--- config.mk ---
export PLATFORM = ihp-sg13g2
export DESIGN_NAME = pong_game_ctrl_flat
export DESIGN_NICKNAME = d
export VERILOG_FILES = /design/src/rtl/pong_game_ctrl_if.sv /design/src/rtl/pong_game_ctrl.sv /design/src/flat_wrapper.sv
export SDC_FILE = /design/constraint.sdc
export NUM_CORES = 1
export LEC_CHECK = 0
export BUFFER_PORTS_ARGS = -buffer_cell sg13g2_buf_2
export CORE_ASPECT_RATIO = 1.1
export CORE_MARGIN = 20
export CORE_UTILIZATION = 48
export CTS_CLUSTER_SIZE = 6
export DETAILED_ROUTE_END_ITERATION = 6
export HOLD_SLACK_MARGIN = 0.05
export PLACE_DENSITY = 0.75
export SYNTH_ARGS = -nofsm -noshare
export SYNTH_HDL_FRONTEND = slang
export SYNTH_SLANG_ARGS = --single-unit
--- constraint.sdc ---
create_clock -name clk_pix -period 1.4 [get_ports clk_pix]
set_input_delay 0.07 -clock clk_pix [delete_from_list [all_inputs] [get_ports clk_pix]]
set_output_delay 0.07 -clock clk_pix [all_outputs]
set_load 0.05 [all_outputs]
--- src/rtl/pong_game_ctrl_if.sv ---
// pong_game_ctrl_if: control/status bundle between the pong game-flow controller and the rest of the pong design.
interface pong_game_ctrl_if;
   logic       frame_tick;
   logic       btn_launch;
   logic       btn_up;
   logic       btn_down;
   logic       hit_left;
   logic       hit_right;
   logic [2:0] state;
   logic [4:0] score_p1;
   logic [4:0] score_p2;
   logic [4:0] max_score;
   logic       serve_side;
   logic       serve_pulse;
   logic       winner;
   modport master (
      output frame_tick, btn_launch, btn_up, btn_down, hit_left, hit_right,
      input  state, score_p1, score_p2, max_score, serve_side, serve_pulse, winner
   );
   modport slave (
      input  frame_tick, btn_launch, btn_up, btn_down, hit_left, hit_right,
      output state, score_p1, score_p2, max_score, serve_side, serve_pulse, winner
   );
endinterface

--- src/rtl/pong_game_ctrl.sv ---
// pong_game_ctrl: debounced game-flow FSM (menu, target score, serve, scoring, game end) in the clk_pix domain.
// Define PONG_AUTO_SERVE_EN to serve automatically after SERVE_TIMEOUT_FRAMES idle frames in START.
module pong_game_ctrl #(
   parameter int DEFAULT_MAX_SCORE    = 5,
   parameter int MAX_SCORE_LIMIT      = 21,
   parameter int DEBOUNCE_FRAMES      = 3,
   parameter int POINT_HOLD_FRAMES    = 60,
   parameter int SERVE_TIMEOUT_FRAMES = 180
) (
   input logic             clk_pix,
   input logic             reset,
   pong_game_ctrl_if.slave bus
);
   localparam int DW = $clog2(DEBOUNCE_FRAMES + 1);
   localparam int FW = $clog2((POINT_HOLD_FRAMES > SERVE_TIMEOUT_FRAMES ? POINT_HOLD_FRAMES : SERVE_TIMEOUT_FRAMES) + 1);
   typedef enum logic [2:0] {MENU, SET, START, PLAY, END_POINT, END_GAME} state_t;
   logic [2:0]    btn, press;
   logic [DW-1:0] db_cnt [3];
   state_t        state_q, state_d;
   logic [4:0]    p1_q, p1_d, p2_q, p2_d, max_q, max_d;
   logic          side_q, side_d, win_q, win_d, sp_q, sp_d;
   logic [FW-1:0] fcnt_q, fcnt_d;
   logic          launch, up, down, go_serve;
   assign btn = {bus.btn_down, bus.btn_up, bus.btn_launch};
   assign {down, up, launch} = press;
   // press fires on the tick that brings the counter to DEBOUNCE_FRAMES; saturation blocks repeats
   always_ff @(posedge clk_pix) begin
      if (reset) begin
         press <= '0;
         for (int i = 0; i < 3; i++) db_cnt[i] <= '0;
      end else begin
         for (int i = 0; i < 3; i++) begin
            press[i] <= bus.frame_tick && btn[i] && db_cnt[i] == DW'(DEBOUNCE_FRAMES - 1);
            if (bus.frame_tick)
               db_cnt[i] <= !btn[i] ? '0 : db_cnt[i] == DW'(DEBOUNCE_FRAMES) ? db_cnt[i] : db_cnt[i] + 1'b1;
         end
      end
   end
`ifdef PONG_AUTO_SERVE_EN
   assign go_serve = launch || (bus.frame_tick && fcnt_q == FW'(SERVE_TIMEOUT_FRAMES - 1));
`else
   assign go_serve = launch;
`endif
   always_comb begin
      state_d = state_q;
      p1_d    = p1_q;
      p2_d    = p2_q;
      max_d   = max_q;
      side_d  = side_q;
      win_d   = win_q;
      sp_d    = 1'b0;
      case (state_q)
         MENU: if (launch) state_d = SET;
         SET: begin
            if (up && !down && max_q != 5'(MAX_SCORE_LIMIT)) max_d = max_q + 5'd1;
            if (down && !up && max_q != 5'd1) max_d = max_q - 5'd1;
            if (launch) begin
               state_d = START;
               p1_d    = '0;
               p2_d    = '0;
            end
         end
         START: if (go_serve) begin
            state_d = PLAY;
            sp_d    = 1'b1;
         end
         PLAY: begin
            if (bus.hit_right) begin
               p1_d    = p1_q + 5'd1;
               side_d  = 1'b1;
               state_d = END_POINT;
            end else if (bus.hit_left) begin
               p2_d    = p2_q + 5'd1;
               side_d  = 1'b0;
               state_d = END_POINT;
            end
         end
         END_POINT: if (bus.frame_tick && fcnt_q == FW'(POINT_HOLD_FRAMES - 1)) begin
            state_d = (p1_q == max_q || p2_q == max_q) ? END_GAME : START;
            win_d   = p1_q == max_q ? 1'b0 : p2_q == max_q ? 1'b1 : win_q;
         end
         END_GAME: if (launch) begin
            state_d = MENU;
            p1_d    = '0;
            p2_d    = '0;
         end
         default: state_d = MENU;
      endcase
      // frame counter restarts on every state change so END_POINT/START time from entry
      fcnt_d = state_d != state_q ? '0 : bus.frame_tick ? fcnt_q + 1'b1 : fcnt_q;
   end
   always_ff @(posedge clk_pix) begin
      if (reset) begin
         state_q <= MENU;
         p1_q    <= '0;
         p2_q    <= '0;
         max_q   <= 5'(DEFAULT_MAX_SCORE);
         side_q  <= 1'b0;
         win_q   <= 1'b0;
         sp_q    <= 1'b0;
         fcnt_q  <= '0;
      end else begin
         state_q <= state_d;
         p1_q    <= p1_d;
         p2_q    <= p2_d;
         max_q   <= max_d;
         side_q  <= side_d;
         win_q   <= win_d;
         sp_q    <= sp_d;
         fcnt_q  <= fcnt_d;
      end
   end
   assign bus.state       = state_q;
   assign bus.score_p1    = p1_q;
   assign bus.score_p2    = p2_q;
   assign bus.max_score   = max_q;
   assign bus.serve_side  = side_q;
   assign bus.serve_pulse = sp_q;
   assign bus.winner      = win_q;
endmodule

--- src/flat_wrapper.sv ---
// flat-port wrapper written by rule: the top's interface ports become plain ports
module pong_game_ctrl_flat 
#(
   parameter int DEFAULT_MAX_SCORE    = 5,
   parameter int MAX_SCORE_LIMIT      = 21,
   parameter int DEBOUNCE_FRAMES      = 3,
   parameter int POINT_HOLD_FRAMES    = 60,
   parameter int SERVE_TIMEOUT_FRAMES = 180
)
  (clk_pix, reset, bus_frame_tick, bus_btn_launch, bus_btn_up, bus_btn_down, bus_hit_left, bus_hit_right, bus_state, bus_score_p1, bus_score_p2, bus_max_score, bus_serve_side, bus_serve_pulse, bus_winner);
  pong_game_ctrl_if bus_i ();
  input logic clk_pix;
  input logic reset;
  input wire logic [$bits(bus_i.frame_tick)-1:0] bus_frame_tick;
  input wire logic [$bits(bus_i.btn_launch)-1:0] bus_btn_launch;
  input wire logic [$bits(bus_i.btn_up)-1:0] bus_btn_up;
  input wire logic [$bits(bus_i.btn_down)-1:0] bus_btn_down;
  input wire logic [$bits(bus_i.hit_left)-1:0] bus_hit_left;
  input wire logic [$bits(bus_i.hit_right)-1:0] bus_hit_right;
  output wire logic [$bits(bus_i.state)-1:0] bus_state;
  output wire logic [$bits(bus_i.score_p1)-1:0] bus_score_p1;
  output wire logic [$bits(bus_i.score_p2)-1:0] bus_score_p2;
  output wire logic [$bits(bus_i.max_score)-1:0] bus_max_score;
  output wire logic [$bits(bus_i.serve_side)-1:0] bus_serve_side;
  output wire logic [$bits(bus_i.serve_pulse)-1:0] bus_serve_pulse;
  output wire logic [$bits(bus_i.winner)-1:0] bus_winner;
  assign bus_i.frame_tick = bus_frame_tick;
  assign bus_i.btn_launch = bus_btn_launch;
  assign bus_i.btn_up = bus_btn_up;
  assign bus_i.btn_down = bus_btn_down;
  assign bus_i.hit_left = bus_hit_left;
  assign bus_i.hit_right = bus_hit_right;
  assign bus_state = bus_i.state;
  assign bus_score_p1 = bus_i.score_p1;
  assign bus_score_p2 = bus_i.score_p2;
  assign bus_max_score = bus_i.max_score;
  assign bus_serve_side = bus_i.serve_side;
  assign bus_serve_pulse = bus_i.serve_pulse;
  assign bus_winner = bus_i.winner;
  pong_game_ctrl #(.DEFAULT_MAX_SCORE(DEFAULT_MAX_SCORE), .MAX_SCORE_LIMIT(MAX_SCORE_LIMIT), .DEBOUNCE_FRAMES(DEBOUNCE_FRAMES), .POINT_HOLD_FRAMES(POINT_HOLD_FRAMES), .SERVE_TIMEOUT_FRAMES(SERVE_TIMEOUT_FRAMES)) u_core (.clk_pix(clk_pix), .reset(reset), .bus(bus_i));
endmodule
==> results of run 1 <==
-- power by group through the flow --
stage                     Sequential, uW  Clock [uW]  Combinational (uW)
after floorplan                     1500           0                42.2
after global placement              1500           0                60.8
after detailed placement            1500           0                62.8
after CTS                           1480         505                68.3
after global routing                1480         540                79.9
final                               1480         486                70.0
-- worst reg2reg max path, stage by stage (launching register included) --
cell and delay, ns:
dfrbpq_1 0.21, buf_1 0.16, nand2b_1 0.08, o21ai_1 0.23, nand4_1 0.18, xor2_1 0.13
nor2_1 0.07
-- Yosys cell counts, types with 2 or more instances --
| master | count |
|---|---|
| dfrbpq_1 | 38 |
| nor2_1 | 27 |
| nand2_1 | 23 |
| xor2_1 | 23 |
| a21oi_1 | 14 |
| nor3_1 | 14 |
| nand3_1 | 13 |
| nand2b_1 | 12 |
| and2_1 | 10 |
| o21ai_1 | 8 |
| inv_1 | 7 |
| nor2b_1 | 7 |
| a22oi_1 | 5 |
| buf_2 | 4 |
| mux2_1 | 4 |
| or3_1 | 4 |
| and3_1 | 3 |
| buf_1 | 3 |
| buf_4 | 3 |
| nand2b_2 | 3 |
| nand4_1 | 3 |
| nor4_1 | 3 |
| xnor2_1 | 3 |
| a221oi_1 | 2 |
| buf_8 | 2 |
| nor3_2 | 2 |
-- timing repair --
item	in CTS	in global routing
endpoints found under the hold margin	5	0
setup endpoints to repair	0	0
hold buffers	3	0
-- registers in the layout, summed over array words and instances, names as in the netlist --
signal,flops
u_core.bus.serve_pulse,1
u_core.db_cnt,6
u_core.fcnt_q,8
u_core.bus.score_p1,5
u_core.bus.winner,1
u_core.bus.score_p2,5
u_core.bus.max_score,5
u_core.press,3
u_core.bus.serve_side,1
u_core.bus.state,3
-- cells by family (layout without fill, tap and decap cells) --
kind of cell	Yosys count	in the layout
xor gates and xnor gates	26	26
buffers and inverters	19	64
other	1	38
AOI/OAI and AO/OA	30	30
muxes	4	4
and+or+nand+nor	128	128
DFF	38	38
-- cell type report --
type	count	area, sq um	share of cell area (%)
Clock buffer	9	131	2.82
Timing Repair Buffer	46	412	8.90
Multi-Input combinational cell	188	1900	41.0
Sequential cell	38	1860	40.2
Inverter	7	38.1	0.824
Tie cell	38	276	5.96
Clock inverter	2	10.9	0.235
-- per-stage QoR --
stage	utilization (%)	setup slack, ns	hold WS (ns)	std cells	power, uW
global placement	56.9	0.221	0.243	314	1560
detailed placement	56.9	0.236	0.245	314	1560
CTS	59.4	0.219	0.0630	328	2050
floorplan	-	0.199	0.154	283	1540
finish	59.4	0.207	0.0781	328	2040
global route	59.4	0.0485	0.104	328	2100
-- cell usage in the layout, fill, tap and decap left out, types with 4 or more instances in the layout --
cell	instances
a21oi_1	14
a22oi_1	5
and2_1	10
buf_1	15
buf_2	28
buf_4	9
dfrbpq_1	38
inv_1	9
mux2_1	4
nand2_1	23
nand2b_1	12
nand3_1	13
nor2_1	27
nor2b_1	7
nor3_1	14
o21ai_1	8
or3_1	4
tiehi	38
xor2_1	23
-- worst min-delay path by stage --
stage / startpoint / endpoint / cells past startpoint
after detailed placement: bus_btn_up / u_core.press[1] / 3
final: bus_frame_tick / u_core.db_cnt[0][0] / 3
after global routing: bus_frame_tick / u_core.db_cnt[0][0] / 3
after CTS: bus_frame_tick / u_core.db_cnt[0][0] / 3
after global placement: bus_btn_down / u_core.press[2] / 3
after floorplan: bus_btn_down / u_core.press[2] / 2
-- per-layer routing --
metal	GRT usage [%]	vias up
Metal2	15.3	787
Metal1	-	980
Metal4	0	0
Metal5	0	-
Metal3	8.28	30
==> impl_metrics.csv, run 1 <==
group,metric,value,unit
power,switching_share,14.5,%
cts,cts_tree,"built",
die,rows,24,
drt,metal3_length,2.69,mm
cts,clkTransAtPathRegs,0.04,ns
layout,fin_nets,336,
synth,synthMuxAreaShare,1.84,%
critical_path,regToRegSetupSlack,0.21,ns
sta,relSlewSlack,86.8,%
power,powerDensity,440,mW/mm^2
power,seqPwrFrac,72.7,%
drt,dr.max_layer_used,"Metal4",
critical_path,setup.worst_path.end,"u_core.bus.score_p2[3]",
drt,ant_nets,0,
synth,synth.area.top_cells,"dfrbpq_1 (47%), xor2_1 (8.4%), nor2_1 (5.0%)",
critical_path,cp.depth,6,
synth,netlist_area,0.00395,sq mm
layout,fill_cells,426,
critical_path,startpoint_type,"register",
synth,syn_inst,246,
grt,grt_max_degree,9,
synth,synth_ff_type,"dfrbpq_1",
sta,setup_violations,0,
critical_path,endpoint_kind,"register",
synth,synth_comb_area_leader,"simple AND/OR/NAND/NOR gates",
synth,synth-simple-area-share,29.1,%
synth,yosys.area.top_type,"dfrbpq_1",
layout,drive_gt1_share,13.4,%
sta,min_period_over_period,85.2,%
cts,clock-sinks,38,
critical_path,r2r_start,"u_core.bus.state[1]",
grt,grt_use_total,5.67,%
placed_design,gp_congestion,0.490,
synth,synth_xor_area_share,9.55,%
cts,htreeDepth,3,
critical_path,critPathTopFamily,"simple AND/OR/NAND/NOR gates",
power,clockPowerShare,23.8,%
placed_design,portBuffers,28,
synth,synth.top_cell.area_share,47.1,%
drt,route.metal4.wl,166,um
power,p_int,1740,uW
sta,max_freq,838,MHz
sta,finalSetupTns,0,ns
power,max-vdd-ir-drop,2.17,mV
drt,viasPerCell,5.48,
grt,grt_pass1_vias,1797,
die,die-area,0.0171,sq mm
placed_design,hpwl,5.08,mm
status,status,"complete, no violations",
synth,ys_warn_count,1,
sta,final.min_clock_period,1.19,ns
critical_path,slowest_delay,0.23,ns
drt,dr.first_iter.drc_count,107,
cts,clk_latency,0.23,ns
placed_design,place_area,0.00444,sq mm
die,start_util,50.7,%
cts,clockRootBuffer,"buf_4",
synth,synth-compound-area-share,7.52,%
sta,finalHoldViolations,0,
synth,ys_seq_area_share,47.1,%
min_path,worstHoldPathType,"in -> reg",
critical_path,crit_fanout,7,
die,die_w,127,um
drt,wire_per_inst,20.4,um
drt,dr.pass1.iters,4,
cts,ctsLongestPathBuffers,2,
cts,numCtsBuffers,9,
layout,final_cell_area,0.00463,sq mm
grt,grt-ovfl-total,0,
critical_path,path_cells,"buf_1 > nand2b_1 > o21ai_1 > nand4_1 > xor2_1 > nor2_1",
sta,rsz0062_at_grt,"no",
sta,worstMarginPinSlew,0.330,ns
die,die_y,135,um
critical_path,cp.required,1.49,ns
die,tapCellCount,0,
layout,areaGrowthSynthToFinish,17.0,%
run,maxCapViolCount,0,
cts,postCtsSetupRepairBufs,0,
die,ios,29,
synth,avgSynthCellArea,16.1,sq um
drt,drc,0,
critical_path,worstSetupStartpoint,"u_core.bus.state[1]",
synth,yosysUniqueCellTypes,32,
sta,drv_fanout,0,
drt,wirelength,6.68,mm
critical_path,path_buf_inv,1,
grt,antenna_found_initial,0,
power,p_leak,0.217,uW
power,p_sw,296,uW
sta,finalMaxSlewViolations,0,
critical_path,path_class,"reg -> reg",
critical_path,rr_worst_depth,6,
cts,cts_resized,0,
critical_path,r2r-end,"u_core.bus.score_p2[3]",
layout,antennaDiodeCount,0,
critical_path,worst_ep_arrival_time,1.29,ns
critical_path,critPathSlowestCell,"o21ai_1",
power,p_comb_share,3.4,%
sta,final.setup_skew,0.00621,ns
grt,grt_pass1_wl,10.5,mm
drt,routed-via-count,1797,
synth,ys_ff_latch,38,
drt,wl_metal2,3.82,mm
die,coreArea,0.00779,sq mm
Note: power is estimated with default switching activity, not from simulation.
==> run 2, diff against run 1 <==
- CORE_MARGIN: 20 -> 22
==> impl_metrics.csv, run 2 (synthesis gave the netlist of run 1 again) <==
group,metric,value,unit
sta,finalMaxSlewViolations,0,
sta,final.min_clock_period,1.19,ns
sta,relSlewSlack,87.4,%
cts,numCtsBuffers,9,
drt,dr.pass1.iters,4,
drt,wirelength,6.44,mm
sta,rsz0062_at_grt,"no",
layout,antennaDiodeCount,0,
power,max-vdd-ir-drop,4.04,mV
critical_path,endpoint_kind,"register",
layout,top_register,"u_core.fcnt_q",
placed_design,place_area,0.00442,sq mm
die,rows,25,
cts,clock-sinks,38,
sta,finalSetupTns,0,ns
power,seqPwrFrac,72.6,%
cts,clk_latency,0.23,ns
die,tapCellCount,0,
sta,min_period_over_period,85.3,%
power,p_int,1740,uW
power,clockPowerShare,24.0,%
run,maxCapViolCount,0,
critical_path,worstSetupStartpoint,"u_core.bus.state[1]",
critical_path,regToRegSetupSlack,0.21,ns
sta,finalHoldViolations,0,
die,ios,29,
cts,clockRootBuffer,"buf_4",
cts,ctsLongestPathBuffers,2,
placed_design,gp_congestion,0.518,
grt,grt-ovfl-total,0,
layout,drive_gt1_share,13.5,%
cts,postCtsSetupRepairBufs,0,
status,status,"complete, no violations",
min_path,worstHoldPathType,"in -> reg",
critical_path,setup.worst_path.end,"u_core.bus.score_p2[3]",
sta,drv_fanout,0,
die,die_w,131,um
grt,grt_use_total,5.22,%
drt,drc,0,
placed_design,hpwl,4.98,mm
power,powerDensity,441,mW/mm^2
grt,grt_pass1_wl,10.6,mm
sta,setup_ws,0.206,ns
die,die_y,139,um
grt,grt_max_degree,9,
sta,max_freq,838,MHz
power,p_sw,299,uW
sta,worstMarginPinSlew,0.317,ns
critical_path,path_class,"reg -> reg",
critical_path,crit_fanout,7,
critical_path,rr_worst_depth,6,
drt,routed-via-count,1763,
power,p_comb_share,3.4,%
power,total_power,2040,uW
layout,final_cell_area,0.00463,sq mm
die,coreArea,0.00816,sq mm
power,switching_share,14.6,%
drt,ant_nets,0,
cts,cts_tree,"built",
cts,clkTransAtPathRegs,0.04,ns
layout,fin_nets,335,
layout,layout_common_cells,"dfrbpq_1 (38), tiehi (38), buf_2 (28)",
critical_path,worst_ep_arrival_time,1.30,ns
drt,viasPerCell,5.39,
sta,setup_violations,0,
grt,grt_pass1_vias,1760,
placed_design,dpl_worst_slack,0.227,ns
critical_path,startpoint_type,"register",
die,die-area,0.0182,sq mm
critical_path,r2r_start,"u_core.bus.state[1]",
die,start_util,48.4,%
grt,antenna_found_initial,0,
drt,dr.first_iter.drc_count,81,
layout,top_regs,"u_core.fcnt_q (8), u_core.db_cnt (6)",
layout,areaGrowthSynthToFinish,17.1,%
critical_path,cp.required,1.50,ns
layout,largest_reg_flops,8,
drt,wire_per_inst,19.7,um
placed_design,portBuffers,28,
cts,htreeDepth,3,
sta,final.setup_skew,0.00596,ns
power,p_leak,0.240,uW
critical_path,r2r-end,"u_core.bus.score_p2[3]",
[run 2: how the worst min path moves through the flow]
stage | start | end | slack, ns | cells after the start
3_3_place_gp | bus_btn_launch | u_core.press[0] | 0.24 | 3
4_1_cts | bus_hit_right | u_core.bus.serve_side | 0.08 | 3
3_5_place_dp | bus_btn_down | u_core.press[2] | 0.24 | 3
2_1_floorplan | bus_btn_down | u_core.press[2] | 0.15 | 2
5_1_grt | bus_hit_right | u_core.bus.serve_side | 0.08 | 3
6_report | bus_hit_right | u_core.bus.serve_side | 0.09 | 3
[run 2: critical path, cell delays in order, from the launching register on]
cell and delay, ns:
dfrbpq_1 0.24, buf_1 0.16, nand2b_1 0.08, o21ai_1 0.21, nand4_1 0.19, xor2_1 0.13, nor2_1 0.06
[run 2: power groups by stage]
stage          logic, uW  clock network [uW]  registers, uW
2_1_floorplan       42.2                   0           1500
3_3_place_gp        60.5                   0           1500
4_1_cts             68.5                 511           1480
6_report            69.1                 490           1480
3_5_place_dp        61.4                   0           1500
5_1_grt             79.4                 556           1480
[run 2: area by class of cell]
cell class	instances	area, sq um
Clock inverter	2	10.9
Clock buffer	9	131
Sequential cell	38	1860
Tie cell	38	276
Inverter	7	38.1
Timing Repair Buffer	45	414
Multi-Input combinational cell	188	1900
Fill cell	459	3540
[run 2: repair_timing]
action                    4_1_cts  5_1_grt
resized for setup               0        0
hold endpoints to repair       13        0
hold buffers                    4        0
[run 2: metrics by stage]
stage	hold slack (ns)	instances	utilization, %
after floorplan	0.154	283	-
after CTS	0.0793	327	56.7
final	0.0917	327	56.7
after detailed placement	0.243	312	54.2
after global routing	0.0795	327	56.7
after global placement	0.243	312	54.2
[run 2: metal layers]
layer	GRT usage, %	wire length (um)
Metal5	0	0
Metal4	0	121
Metal3	7.51	2630
Metal2	14.3	3690
==> run 3, diff against run 2 <==
- ABC_AREA: not set -> 1
- PLACE_DENSITY: 0.75 -> 0.76
==> impl_metrics.csv, run 3 <==
group,metric,value,unit
status,status,"complete, no violations",
grt,grt_use_total,5.46,%
power,powerDensity,463,mW/mm^2
power,clockPowerShare,23.2,%
layout,top_register,"u_core.fcnt_q",
sta,finalHoldViolations,0,
die,die-area,0.0175,sq mm
synth,netlist_area,0.00374,sq mm
drt,drc,0,
placed_design,portBuffers,28,
grt,grt-ovfl-total,0,
critical_path,critPathTopFamily,"simple AND/OR/NAND/NOR gates",
drt,metal3_length,2.59,mm
power,switching_share,14.8,%
power,p_int,1780,uW
grt,grt_util_metal3,7.99,%
grt,metal2_usage,14.4,%
layout,multi_input_area,0.00163,sq mm
power,p_comb_share,4.2,%
critical_path,path_class,"reg -> reg",
sta,setup_ws,0.122,ns
grt,grt_pass1_vias,1733,
drt,dr.first_iter.drc_count,76,
sta,finalMaxSlewViolations,0,
cts,clkTransAtPathRegs,0.04,ns
run,maxCapViolCount,0,
placed_design,hpwl,4.99,mm
drt,wl_metal2,3.54,mm
cts,numCtsBuffers,9,
layout,fill_cells,432,
min_path,worstHoldPathType,"in -> reg",
power,max-vdd-ir-drop,5.86,mV
synth,avgSynthCellArea,15.1,sq um
critical_path,crit_fanout,4,
placed_design,gp_congestion,0.502,
drt,routed-via-count,1770,
power,p_sw,309,uW
critical_path,rr_worst_depth,12,
sta,final.min_clock_period,1.28,ns
power,p_leak,0.210,uW
critical_path,cp.depth,12,
critical_path,slowest_delay,0.21,ns
synth,ys_warn_count,1,
synth,syn_inst,247,
layout,largest_reg_flops,8,
grt,metal4_usage,0.335,%
die,coreArea,0.00762,sq mm
synth,ys_ff_latch,38,
sta,finalSetupTns,0,ns
critical_path,cp.required,1.50,ns
layout,top_regs,"u_core.fcnt_q (8), u_core.db_cnt (6)",
die,rows,24,
synth,ys_seq_area_share,49.8,%
cts,clk_latency,0.23,ns
critical_path,r2r_start,"u_core.bus.state[0]",
sta,relSlewSlack,87.2,%
critical_path,path_cells,"inv_1 > nor2_1 > inv_1 > nor2_1 > inv_1 > o21ai_1 > nand2_2 > nor2b_2 > nand2_2 > nor2b_2 > nor2_1 > nor3_2",
drt,wirelength,6.29,mm
critical_path,regToRegSetupSlack,0.12,ns
power,seqPwrFrac,72.7,%
sta,drv_fanout,0,
drt,route.metal4.wl,168,um
synth,synth.top_cell.area_share,49.8,%
die,die_y,137,um
cts,clockRootBuffer,"buf_4",
cts,clock-sinks,38,
die,ios,29,
critical_path,setup.worst_path.end,"u_core.bus.score_p2[4]",
synth,synth.area.top_cells,"dfrbpq_1 (50%), nor2_1 (5.6%), xnor2_1 (5.4%)",
drt,viasPerCell,5.33,
grt,antenna_found_initial,0,
sta,worstMarginPinSlew,0.320,ns
layout,fin_nets,340,
layout,drive_gt1_share,16.3,%
drt,dr.pass1.iters,4,
grt,grt_max_degree,9,
sta,setup_violations,0,
critical_path,worst_ep_arrival_time,1.38,ns
die,start_util,49.1,%
sta,max_freq,782,MHz
synth,synth_ff_type,"dfrbpq_1",
layout,antennaDiodeCount,0,
critical_path,critPathSlowestCell,"dfrbpq_1",
layout,layout_common_cells,"tiehi (38), dfrbpq_1 (35), inv_1 (33)",
critical_path,path_buf_inv,3,
sta,min_period_over_period,91.3,%
drt,ant_nets,0,
grt,grt_pass1_wl,10.2,mm
critical_path,endpoint_kind,"register",
synth,yosys.area.top_type,"dfrbpq_1",
layout,areaGrowthSynthToFinish,20.5,%
layout,final_common_cell,"tiehi",
critical_path,r2r-end,"u_core.bus.score_p2[4]",
synth,synth.most_common_cell,"dfrbpq_1",
synth,ys_top_cells_by_count,"dfrbpq_1 (38), inv_1 (31), nor2_1 (29)",
drt,wire_per_inst,19.0,um
cts,ctsLongestPathBuffers,2,
layout,final_util,59.1,%
placed_design,dpl_worst_slack,0.00314,ns
synth,yosysUniqueCellTypes,31,
die,tapCellCount,0,
cts,htreeDepth,3,
sta,final.setup_skew,0.00569,ns
critical_path,startpoint_type,"register",
cts,cts_tree,"built",
die,die_w,128,um
layout,seqCellArea,0.00187,sq mm
critical_path,worstSetupStartpoint,"u_core.bus.state[0]",
grt,grt_busiest_layer,"Metal2",
[run 3: cell count changes in the layout (fill, tap and decap cells not counted), moves of 5 or more]
cell      delta
inv_1       +24
xor2_1      -17
xnor2_1     +11
nand2b_1    -10
nor3_1       +8
and2_1       -7
o21ai_1      +5
[run 3: cells by family (layout without fill, tap and decap cells)]
kind of cell,Yosys count,count (layout),synth area share (%)
DFF,38,38,49.8
AOI/OAI and AO/OA,39,39,10.4
buffers and inverters,38,86,6.60
and+or+nand+nor,111,111,25.3
xor gates and xnor gates,20,20,7.76
other,1,38,0.194
[run 3: per-layer routing]
layer	part of all wire [%]	vias to the layer above
Metal1	-	979
Metal2	56	756
Metal3	41	35
Metal4	2.7	0
Metal5	0	-
[run 3: tightest hold or removal path, delay by kind of cell]
family,cells,cell delay (ns)
and+or+nand+nor,2,0.12
buffers and inverters,1,0.10
[run 3: power groups by stage]
stage / Combinational, uW / Clock (uW) / Sequential (uW)
2_1_floorplan: 61.8 / 0 / 1530
3_3_place_gp: 77.8 / 0 / 1530
3_5_place_dp: 79.0 / 0 / 1530
4_1_cts: 84.4 / 499 / 1510
5_1_grt: 100 / 538 / 1520
6_report: 86.9 / 483 / 1510
[run 3: per-stage QoR]
| stage | instance area [sq um] | total power (uW) | std cells | hold slack (ns) |
|---|---|---|---|---|
| 5_1_grt | 4510 | 2150 | 332 | 0.0973 |
| 3_3_place_gp | 4270 | 1610 | 317 | 0.249 |
| 2_1_floorplan | 4010 | 1590 | 284 | 0.190 |
| 3_5_place_dp | 4270 | 1610 | 317 | 0.258 |
| 6_report | 4510 | 2080 | 332 | 0.0937 |
| 4_1_cts | 4470 | 2100 | 331 | 0.0857 |
[run 3: repair_timing]
| item | CTS | global route |
|---|---|---|
| endpoints found under the hold margin | 3 | 0 |
| hold buffers | 3 | 0 |
| setup buffers | 0 | 1 |
| pin swaps | 0 | 2 |
| resized for setup | 2 | 5 |
| endpoints found under the setup margin | 1 | 9 |
[run 3: worst min path at each step]
stage / startpoint / endpoint / slack, ns / depth (start not counted)
after floorplan: bus_btn_launch / u_core.press[0] / 0.19 / 2
final: bus_frame_tick / u_core.press[0] / 0.09 / 3
after global placement: u_core.db_cnt[0][2] / u_core.press[1] / 0.25 / 1
after CTS: bus_frame_tick / u_core.press[0] / 0.09 / 3
after global routing: reset / u_core.db_cnt[0][0] / 0.1 / 3
after detailed placement: u_core.db_cnt[0][2] / u_core.press[1] / 0.26 / 1
[run 3: cell type report]
cell class	count	share of cell area [%]
flip-flops and latches	38	41.4
clock buffers	9	2.90
tie cells	38	6.12
inverters	33	4.15
clock inverters	2	0.242
repair buffers	42	8.90
multi-input cells	170	36.3
